[src/rtl/multicycle_pkg.sv]
// Shared types and encodings for the multi-cycle MIPS control FSM and its helpers.
package multicycle_pkg;

    typedef enum logic [3:0] {
        StIdle   = 4'd0,
        StFetch  = 4'd1,
        StDecode = 4'd2,
        StAddr   = 4'd3,
        StMemRd  = 4'd4,
        StMemWr  = 4'd5,
        StWbMem  = 4'd6,
        StExecR  = 4'd7,
        StWbR    = 4'd8,
        StExecI  = 4'd9,
        StWbI    = 4'd10,
        StBranch = 4'd11,
        StErr    = 4'd12,
        StJump   = 4'd13
    } state_e;

    localparam logic [5:0] OpRType = 6'b000000;
    localparam logic [5:0] OpAddi  = 6'b001000;
    localparam logic [5:0] OpLw    = 6'b100011;
    localparam logic [5:0] OpSw    = 6'b101011;
    localparam logic [5:0] OpBeq   = 6'b000100;
    localparam logic [5:0] OpJ     = 6'b000010;

    localparam logic [1:0] PcSrcAlu    = 2'd0;
    localparam logic [1:0] PcSrcAluOut = 2'd1;
    localparam logic [1:0] PcSrcJump   = 2'd2;

    localparam logic [1:0] SrcBRt    = 2'd0;
    localparam logic [1:0] SrcBFour  = 2'd1;
    localparam logic [1:0] SrcBImm   = 2'd2;
    localparam logic [1:0] SrcBImmSh = 2'd3;

    localparam logic [1:0] AluAdd   = 2'd0;
    localparam logic [1:0] AluSub   = 2'd1;
    localparam logic [1:0] AluFunct = 2'd2;

    // States in which the FSM waits on the memory handshake.
    function automatic logic is_wait_state(input state_e s);
        return (s == StFetch) || (s == StMemRd) || (s == StMemWr);
    endfunction

endpackage

[src/rtl/mc_wait_timer.sv]
// Counts cycles spent waiting for a memory acknowledge; flags the last allowed cycle.
module mc_wait_timer #(
    parameter int unsigned ACK_TIMEOUT = 255
) (
    input  logic clk_i,
    input  logic rst_i,
    input  logic clr_i,
    input  logic en_i,
    output logic expired_o
);

    localparam int unsigned CntW    = (ACK_TIMEOUT > 1) ? $clog2(ACK_TIMEOUT) : 1;
    localparam logic [CntW-1:0] LastCnt = CntW'(ACK_TIMEOUT - 1);
    localparam bit Enabled = (ACK_TIMEOUT != 0);

    logic [CntW-1:0] cnt_q, cnt_d;

    always_comb begin
        cnt_d = cnt_q;
        if (clr_i) begin
            cnt_d = '0;
        end else if (en_i) begin
            cnt_d = cnt_q + CntW'(1);
        end
    end

    always_ff @(posedge clk_i or negedge rst_i) begin
        if (!rst_i) begin
            cnt_q <= '0;
        end else begin
            cnt_q <= cnt_d;
        end
    end

    assign expired_o = Enabled && (cnt_q == LastCnt);

endmodule

[src/rtl/multicycle_ctrl.sv]
// Control FSM sequencing a shared multi-cycle MIPS datapath with a handshaked memory port.
module multicycle_ctrl
    import multicycle_pkg::*;
#(
    parameter int unsigned ACK_TIMEOUT = 255,
    parameter int unsigned CNT_W       = 32
) (
    input  logic             clk_i,
    input  logic             rst_i,
    input  logic             start_i,
    input  logic [5:0]       op_i,
    input  logic             zero_i,
    input  logic             mem_ack_i,
    output logic             mem_req_o,
    output logic             mem_we_o,
    output logic             iord_o,
    output logic             ir_write_o,
    output logic             pc_write_o,
    output logic [1:0]       pc_src_o,
    output logic             alu_src_a_o,
    output logic [1:0]       alu_src_b_o,
    output logic [1:0]       alu_op_o,
    output logic             reg_write_o,
    output logic             reg_dst_o,
    output logic             mem_to_reg_o,
    output logic             busy_o,
    output logic             err_o,
    output logic [3:0]       state_o,
    output logic [CNT_W-1:0] inst_cnt_o
);

    state_e           state_q, state_d;
    logic [CNT_W-1:0] cnt_q, cnt_d;
    logic             retire;
    logic             expired;

    mc_wait_timer #(
        .ACK_TIMEOUT(ACK_TIMEOUT)
    ) u_wait_timer (
        .clk_i    (clk_i),
        .rst_i    (rst_i),
        .clr_i    (state_d != state_q),
        .en_i     (is_wait_state(state_q) && !mem_ack_i),
        .expired_o(expired)
    );

    always_comb begin
        state_d      = state_q;
        retire       = 1'b0;
        mem_req_o    = 1'b0;
        mem_we_o     = 1'b0;
        iord_o       = 1'b0;
        ir_write_o   = 1'b0;
        pc_write_o   = 1'b0;
        pc_src_o     = PcSrcAlu;
        alu_src_a_o  = 1'b0;
        alu_src_b_o  = SrcBRt;
        alu_op_o     = AluAdd;
        reg_write_o  = 1'b0;
        reg_dst_o    = 1'b0;
        mem_to_reg_o = 1'b0;
        case (state_q)
            StIdle: if (start_i) state_d = StFetch;
            StFetch: begin
                mem_req_o   = 1'b1;
                alu_src_b_o = SrcBFour;
                if (mem_ack_i) begin
                    ir_write_o = 1'b1;
                    pc_write_o = 1'b1;
                    state_d    = StDecode;
                end else if (expired) begin
                    state_d = StErr;
                end
            end
            StDecode: begin
                alu_src_b_o = SrcBImmSh;
                case (op_i)
                    OpRType:     state_d = StExecR;
                    OpAddi:      state_d = StExecI;
                    OpLw, OpSw:  state_d = StAddr;
                    OpBeq:       state_d = StBranch;
                    OpJ:         state_d = StJump;
                    default:     state_d = StErr;
                endcase
            end
            StAddr: begin
                alu_src_a_o = 1'b1;
                alu_src_b_o = SrcBImm;
                state_d     = (op_i == OpSw) ? StMemWr : StMemRd;
            end
            StMemRd: begin
                mem_req_o = 1'b1;
                iord_o    = 1'b1;
                if (mem_ack_i)    state_d = StWbMem;
                else if (expired) state_d = StErr;
            end
            StMemWr: begin
                mem_req_o = 1'b1;
                mem_we_o  = 1'b1;
                iord_o    = 1'b1;
                if (mem_ack_i)    retire  = 1'b1;
                else if (expired) state_d = StErr;
            end
            StWbMem: begin
                reg_write_o  = 1'b1;
                mem_to_reg_o = 1'b1;
                retire       = 1'b1;
            end
            StExecR: begin
                alu_src_a_o = 1'b1;
                alu_op_o    = AluFunct;
                state_d     = StWbR;
            end
            StWbR: begin
                reg_write_o = 1'b1;
                reg_dst_o   = 1'b1;
                retire      = 1'b1;
            end
            StExecI: begin
                alu_src_a_o = 1'b1;
                alu_src_b_o = SrcBImm;
                state_d     = StWbI;
            end
            StWbI: begin
                reg_write_o = 1'b1;
                retire      = 1'b1;
            end
            StBranch: begin
                alu_src_a_o = 1'b1;
                alu_op_o    = AluSub;
                pc_src_o    = PcSrcAluOut;
                pc_write_o  = zero_i;
                retire      = 1'b1;
            end
            StJump: begin
                pc_write_o = 1'b1;
                pc_src_o   = PcSrcJump;
                retire     = 1'b1;
            end
            StErr:   state_d = StErr;
            default: state_d = StIdle;
        endcase
        // Retirement always completes the instruction; start_i only picks what follows.
        if (retire) state_d = start_i ? StFetch : StIdle;
        cnt_d = retire ? cnt_q + CNT_W'(1) : cnt_q;
    end

    always_ff @(posedge clk_i or negedge rst_i) begin
        if (!rst_i) begin
            state_q <= StIdle;
            cnt_q   <= '0;
        end else begin
            state_q <= state_d;
            cnt_q   <= cnt_d;
        end
    end

    assign busy_o     = (state_q != StIdle) && (state_q != StErr);
    assign err_o      = (state_q == StErr);
    assign state_o    = state_q;
    assign inst_cnt_o = cnt_q;

endmodule

[config.mk]
export PLATFORM = ihp-sg13g2
export DESIGN_NAME = multicycle_ctrl
export DESIGN_NICKNAME = d
export VERILOG_FILES = /design/src/rtl/multicycle_pkg.sv /design/src/rtl/mc_wait_timer.sv /design/src/rtl/multicycle_ctrl.sv
export SDC_FILE = /design/constraint.sdc
export NUM_CORES = 1
export LEC_CHECK = 0
export BUFFER_PORTS_ARGS = -buffer_cell sg13g2_buf_2
export CORE_UTILIZATION = 50
export DETAILED_ROUTE_END_ITERATION = 8
export PLACE_DENSITY = 0.75
export SLEW_MARGIN = 20
export SYNTH_ARGS = -nofsm -noshare
export SYNTH_HDL_FRONTEND = slang
export SYNTH_SLANG_ARGS = --single-unit
export TNS_END_PERCENT = 10
[constraint.sdc]
create_clock -name clk_i -period 1.3 [get_ports clk_i]
set_input_delay 0.13 -clock clk_i [delete_from_list [all_inputs] [get_ports clk_i]]
set_output_delay 0.13 -clock clk_i [all_outputs]
set_load 0.005 [all_outputs]
==> flow_metrics.env, run 1 <==
export IMPL_drtAntennaViolNets=0
export IMPL_io_buffer_count=63
export IMPL_synth_seq_cells=44
export IMPL_synthSimpleGateAreaFrac_pct=30.1
export IMPL_grt_pass1_wl_um=14000
export IMPL_avgRoutedWirePerCell_um=23.6
export IMPL_seq_area_frac_synth_pct=47.0
export IMPL_cts_tree="built"
export IMPL_max_freq_ghz=0.809
export IMPL_hold_class="in -> reg"
export IMPL_total_power_mw=3.97
export IMPL_ios=64
export IMPL_switching_power_mw=1.10
export IMPL_setup_viol=0
export IMPL_reg2reg_from="inst_cnt_o[1]$_DFFE_PN0P_"
export IMPL_min_period_ps=1240
export IMPL_vias=2254
export IMPL_grt_pass1_vias=2275
export IMPL_pwr_share_comb_pct=32.1
export IMPL_wl_um=8900
export IMPL_syn_inst=272
export IMPL_n_tap_cell=0
export IMPL_die_height_um=131
export IMPL_min_from="start_i"
export IMPL_layout_drive_gt1_share_pct=27.1
export IMPL_p_leak_nw=223
export IMPL_p_sw_share_pct=27.7
export IMPL_start_util_pct=53.2
export IMPL_muxShareOfSynthArea_pct=0.396
export IMPL_synth_area_leader_cell="dfrbpq_1"
export IMPL_synthTopCellsByArea="dfrbpq_1, xnor2_1, nand3_1"
export IMPL_fin_hold_ws_ps=107
export IMPL_period_share_pct=95.1
export IMPL_grt_start_max_net_pins=9
export IMPL_rsz0062_at_grt="true"
export IMPL_hpwl_um=6900
export IMPL_relSlewSlack_pct=89.6
export IMPL_syn_to_final_growth_pct=21.2
export IMPL_power_density_nw_per_um2=714
export IMPL_yosysWarnings=1
export IMPL_status="completed"
export IMPL_synth_comb_area_leader="simple AND/OR/NAND/NOR gates"
export IMPL_layout_nets=386
export IMPL_place_inst=360
export IMPL_synth_xor_area_share_pct=12.7
export IMPL_overflow=0
export IMPL_place_gp_congestion=0.496
export IMPL_root_buffer="buf_4"
export IMPL_htree_levels=3
export IMPL_crit_start="inst_cnt_o[1]$_DFFE_PN0P_"
export IMPL_route_detailed_drc=0
export IMPL_end_kind="register"
export IMPL_core_area_um2=8620
export IMPL_drtIter0Drc=114
export IMPL_worstMarginPinSlew_ps=262
export IMPL_diodes=0
export IMPL_die_area_um2=17100
export IMPL_synth_area_per_cell_um2=16.9
export IMPL_grt_usage_pct=7.12
export IMPL_yosysTopAreaCellShare_pct=47.0
export IMPL_cts_buffer_depth=2
export IMPL_fin_skew_ps=5.42
export IMPL_firstDrtPassIters=4
export IMPL_clk_latency_ps=230
export IMPL_synth_compound_area_share_pct=5.85
export IMPL_final_cells=377
export IMPL_hold_violations=0
export IMPL_num_rows=24
export IMPL_cts_sinks=44
export IMPL_ir_drop_mv=12.8
export IMPL_synth_area_um2=4580
export IMPL_worstPathArrival_ps=1340
export IMPL_seqPwrFrac_pct=53.8
export IMPL_detail_route_vias_per_cell=5.98
export IMPL_start_kind="register"
export IMPL_drv_cap=0
export IMPL_clk_pin_slew_ps=40
export IMPL_fp_dieW_um=131
export IMPL_antenna_found_initial=0
export IMPL_slew_viol_final=0
export IMPL_drv_fanout=0
export IMPL_path_class="reg -> reg"
export IMPL_syn_nets=283
export IMPL_intPower_mw=2.87
export IMPL_ys_types=33
export IMPL_cp_max_fo=8
export IMPL_cts_buffers=9
export IMPL_cp_required_ps=1410
export IMPL_clkPwrFrac_pct=14.2
power groups by stage:
stage	logic, mW	registers, mW	clock network, mW
4_1_cts	1.22	2.13	0.571
6_report	1.27	2.13	0.562
5_1_grt	1.40	2.15	0.623
3_5_place_dp	1.20	2.15	0
2_1_floorplan	0.722	2.12	0
3_3_place_gp	1.20	2.13	0
metal layers:
metal / global-route usage [%] / up-vias / wire [µm]
Metal4: 0.109 / 0 / 180
Metal1: - / 1202 / -
Metal3: 10.3 / 47 / 3610
Metal5: 0 / - / 0
Metal2: 19.3 / 1005 / 5110
worst max-delay path, stage by stage (launching register included):
cell and delay, ps:
dfrbpq_1 200, and3_2 180, and4_1 180, and4_2 210, buf_8 100, nand4_1 130
xnor2_1 120
metrics by stage:
| stage | area [µm²] | TNS (ps) | util, % | setup slack [ps] |
|---|---|---|---|---|
| 4_1_cts | 5490 | 0 | 63.7 | 3.09 |
| 2_1_floorplan | 4580 | 0 | - | 40.4 |
| 3_3_place_gp | 5310 | 0 | 61.6 | 59.9 |
| 5_1_grt | 5560 | -23.7 | 64.4 | -13.5 |
| 3_5_place_dp | 5310 | -9.34 | 61.6 | -9.34 |
| 6_report | 5560 | 0 | 64.4 | 63.8 |
logic make-up after synthesis:
kind of cell	Yosys count
xor gates and xnor gates	40
AOI/OAI and AO/OA	26
DFF	44
buffers and inverters	18
and+or+nand+nor	143
muxes	1
cells in the mapped netlist:
library cell,n
and4_1,9
buf_8,3
a21oi_2,2
xnor2_1,30
nor2_1,17
buf_1,9
nor4_2,2
nor2b_1,7
and3_1,7
buf_4,1
nor4_1,3
mux2_1,1
xor2_1,10
or4_1,2
a22oi_1,4
nor3_1,18
nand2_1,22
o21ai_1,7
nand4_1,13
nor2b_2,1
nand3_1,20
and2_1,8
and3_2,1
nand2b_1,5
inv_1,4
a21o_1,1
a221oi_1,2
dfrbpq_1,44
nand2_2,1
buf_2,1
a21oi_1,10
or2_1,6
nand2b_2,1
placed cells by master (no fill, tap or decap):
master and instances:
nor4_2 2, and4_2 1, mux2_1 1, and3_2 1, nand2_1 21, nor2b_2 1
nand2b_2 1, nor2_2 1, o21ai_1 7, inv_1 7, a22oi_1 4, buf_4 11
nor3_1 16, buf_8 2, dfrbpq_2 3, nand2_2 2, buf_1 31, nor2_1 16
dfrbpq_1 41, and2_1 8, nor4_1 3, xor2_1 10, a21oi_1 10, inv_2 1
or4_1 2, nor2b_1 7, a21oi_2 2, or2_1 6, nand3_1 20, buf_2 71
and3_1 7, and4_1 8, nand4_1 13, a21o_2 1, nor3_2 2, xnor2_1 30
nand2b_1 5, a221oi_1 2
worst paths after layout:
kind / end / slack [ps] / depth (start not counted)
min reg2reg: inst_cnt_o[31]$_DFFE_PN0P_ / 290 / 1
max: inst_cnt_o[25]$_DFFE_PN0P_ / 60 / 6
min in group asynchronous: inst_cnt_o[16]$_DFFE_PN0P_ / 130 / 1
max reg2reg: inst_cnt_o[25]$_DFFE_PN0P_ / 60 / 6
min: state_o[0]$_DFF_PN0_ / 110 / 3
max in group asynchronous: inst_cnt_o[25]$_DFFE_PN0P_ / 740 / 3
registers in the layout, summed over array words and instances (netlist names):
name / count
inst_cnt_o: 32
u_wait_timer.cnt_q: 8
state_o: 4
area by class of cell:
class                           instances  area (µm²)
Clock buffer                            9         131
Sequential cell                        44        2160
Inverter                                4        23.6
Timing Repair Buffer                  106         945
Clock inverter                          4        21.8
Fill cell                             436        3070
Multi-Input combinational cell        210        2270
repair_timing:
| action | in CTS | in global routing |
|---|---|---|
| setup endpoints to repair | 8 | 17 |
| pin swaps | 1 | 4 |
| resized for setup | 7 | 11 |
| hold buffers | 0 | 0 |
| setup buffers | 0 | 4 |
(Power assumes the default switching activity.)
==> run 2, diff against run 1 <==
--- a/config.mk
+++ b/config.mk
@@ -7,9 +7,9 @@
 export LEC_CHECK = 0
 export BUFFER_PORTS_ARGS = -buffer_cell sg13g2_buf_2
 export CORE_UTILIZATION = 50
+export CTS_BUF_LIST = sg13g2_buf_2
 export DETAILED_ROUTE_END_ITERATION = 8
 export PLACE_DENSITY = 0.75
-export SLEW_MARGIN = 20
 export SYNTH_ARGS = -nofsm -noshare
 export SYNTH_HDL_FRONTEND = slang
 export SYNTH_SLANG_ARGS = --single-unit
==> run 2 against run 1 <==
  * Count of clock-buffer cells in the layout stayed put
  * Flip-flop and latch count unchanged
  * Via count up 0.13%
  * Clock skew increased by 3.9 ps
  * Die area stayed put
  * Non-clock buffer count stayed put
  * Routed wire length increased by 0.89%
  * Fmax barely moved
  * Hold slack got worse by 25 ps
==> flow_metrics.env, run 2 (same netlist as run 1, synthesis figures left out) <==
export IMPL_layout_nets=386
export IMPL_pwr_share_comb_pct=33.5
export IMPL_end_kind="register"
export IMPL_overflow=0
export IMPL_grt_pass1_vias=2273
export IMPL_route_metal3_wl_um=3570
export IMPL_worstPathArrival_ps=1390
export IMPL_start_util_pct=53.2
export IMPL_final_cells=377
export IMPL_die_area_um2=17100
export IMPL_p_sw_share_pct=28.2
export IMPL_min_from="start_i"
export IMPL_path_cells="nor2b_2, nand3_1, buf_2, nand2_2, buf_1, nand3_1, xnor2_1"
export IMPL_fp_dieW_um=131
export IMPL_layout_drive_gt1_share_pct=28.6
export IMPL_fin_skew_ps=9.33
export IMPL_crit_buf_inv=2
export IMPL_hold_depth=3
export IMPL_cp_slowest_stage_delay_ps=250
export IMPL_fillers=444
export IMPL_clk_pin_slew_ps=60
export IMPL_htree_levels=3
export IMPL_grt_start_max_net_pins=9
export IMPL_cts_tree="built"
export IMPL_path_class="reg -> reg"
export IMPL_drtIter0Drc=126
export IMPL_start_kind="register"
export IMPL_route_detailed_drc=0
export IMPL_ios=64
export IMPL_diodes=0
export IMPL_ir_drop_mv=12.7
export IMPL_hpwl_um=6900
export IMPL_intPower_mw=2.76
export IMPL_relSlewSlack_pct=90.1
export IMPL_place_inst=360
export IMPL_grt_pass1_wl_um=14100
export IMPL_cts_sinks=44
export IMPL_die_height_um=131
export IMPL_r2r_cells=7
export IMPL_io_buffer_count=63
export IMPL_total_power_mw=3.84
export IMPL_max_freq_ghz=0.809
export IMPL_wl_metal4_um=207
export IMPL_hold_path_endpoint="state_o[0]$_DFF_PN0_"
export IMPL_worstReg2RegEnd="inst_cnt_o[2]$_DFFE_PN0P_"
export IMPL_reg2reg_from="state_o[0]$_DFF_PN0_"
export IMPL_avgRoutedWirePerCell_um=23.8
export IMPL_hold_buffers=0
export IMPL_min_period_ps=1240
export IMPL_vias=2257
export IMPL_num_rows=24
export IMPL_antenna_found_initial=0
export IMPL_cts_buffers=9
export IMPL_clkPwrFrac_pct=11.3
export IMPL_syn_to_final_growth_pct=20.5
export IMPL_place_gp_congestion=0.496
export IMPL_core_area_um2=8620
export IMPL_worstMarginPinSlew_ps=249
export IMPL_setup_viol=0
export IMPL_slew_viol_final=0
export IMPL_final_common_cell="buf_2"
export IMPL_rsz0062_at_grt="true"
export IMPL_clk_latency_ps=260
export IMPL_seqPwrFrac_pct=55.2
export IMPL_detail_route_vias_per_cell=5.99
export IMPL_period_share_pct=95.0
export IMPL_status="completed"
export IMPL_largest_reg_flops=32
export IMPL_firstDrtPassIters=4
export IMPL_hold_class="in -> reg"
export IMPL_cp_max_fo=8
export IMPL_drtAntennaViolNets=0
export IMPL_grt_usage_pct=7.17
export IMPL_drv_fanout=0
export IMPL_cp_required_ps=1450
export IMPL_path_common_cell="nand3_1"
export IMPL_reg2reg_slack_ps=60
export IMPL_cp_slowest_cell="dfrbpq_2"
export IMPL_drt_metal2_wl_um=5200
export IMPL_n_tap_cell=0
export IMPL_p_leak_nw=223
export IMPL_hold_violations=0
export IMPL_cts_buffer_depth=2
export IMPL_power_density_nw_per_um2=695
export IMPL_root_buffer="buf_2"
export IMPL_switching_power_mw=1.09
export IMPL_critPathTopFamily="simple AND/OR/NAND/NOR gates"
export IMPL_drv_cap=0
export IMPL_final_cell_mix="buf_2, dfrbpq_1, xnor2_1"
export IMPL_wl_um=8980
## run 2: cell types whose count changed in the layout (fill, tap and decap cells not counted)
cell | previous run | this run
buf_2 | 71 | 82
dfrbpq_2 | 3 | 5
nor2b_2 | 1 | 2
nor3_1 | 16 | 15
dfrbpq_1 | 41 | 39
nor2b_1 | 7 | 6
nor3_2 | 2 | 3
buf_1 | 31 | 29
buf_4 | 11 | 2
## run 2: per-layer routing
layer / GRT usage (%) / share of wire (%) / vias up
Metal4: 0.0546 / 2.3 / 0
Metal5: 0 / 0 / -
Metal2: 19.5 / 58 / 1014
Metal3: 10.4 / 40 / 46
Metal1: - / - / 1197
## run 2: per-stage QoR
step                area, µm²  TNS (ps)  util, %  worst slack (ps)  hold WS, ps
finish                   5520         0     64.1              64.5         82.5
global route             5520     -17.5     64.1             -16.8         60.4
CTS                      5450         0     63.2              9.90         77.6
detailed placement       5310     -9.34     61.6             -9.34          272
global placement         5310         0     61.6              59.9          273
floorplan                4580         0        -              40.4          227
## run 2: worst min-delay path, cell delays in order
cell and delay (ps):
buf_2 60, nand2_1 50, nand3_1 70
## run 2: timing repair
action | 4_1_cts | 5_1_grt
pin swaps | 1 | 10
setup buffers | 1 | 4
gates resized for setup | 9 | 15
setup endpoints to repair | 12 | 15
## run 2: final cells by class
cell class	instances	area (µm²)	share of cell area [%]
inverters	4	23.6	0.427
repair buffers	106	949	17.2
multi-input cells	210	2280	41.3
clock inverters	4	21.8	0.394
clock buffers	9	81.6	1.48
flip-flops and latches	44	2160	39.2
## run 2: worst max-delay path by stage
stage / startpoint / endpoint / slack [ps] / depth (start not counted)
after global placement: inst_cnt_o[2]$_DFFE_PN0P_ / inst_cnt_o[31]$_DFFE_PN0P_ / 60 / 6
after detailed placement: inst_cnt_o[2]$_DFFE_PN0P_ / inst_cnt_o[25]$_DFFE_PN0P_ / -9 / 6
after floorplan: inst_cnt_o[0]$_DFFE_PN0P_ / inst_cnt_o[25]$_DFFE_PN0P_ / 40 / 7
final: state_o[0]$_DFF_PN0_ / inst_cnt_o[2]$_DFFE_PN0P_ / 60 / 7
after global routing: state_o[2]$_DFF_PN0_ / pc_write_o / -20 / 8
after CTS: state_o[3]$_DFF_PN0_ / pc_write_o / 10 / 7
## run 2: power groups by stage
stage                     clock [mW]  sequential [mW]  combinational [mW]
after floorplan                    0             2.12               0.722
after global placement             0             2.13                1.20
after detailed placement           0             2.15                1.20
after CTS                      0.443             2.11                1.24
after global routing           0.496             2.14                1.42
final                          0.434             2.12                1.29
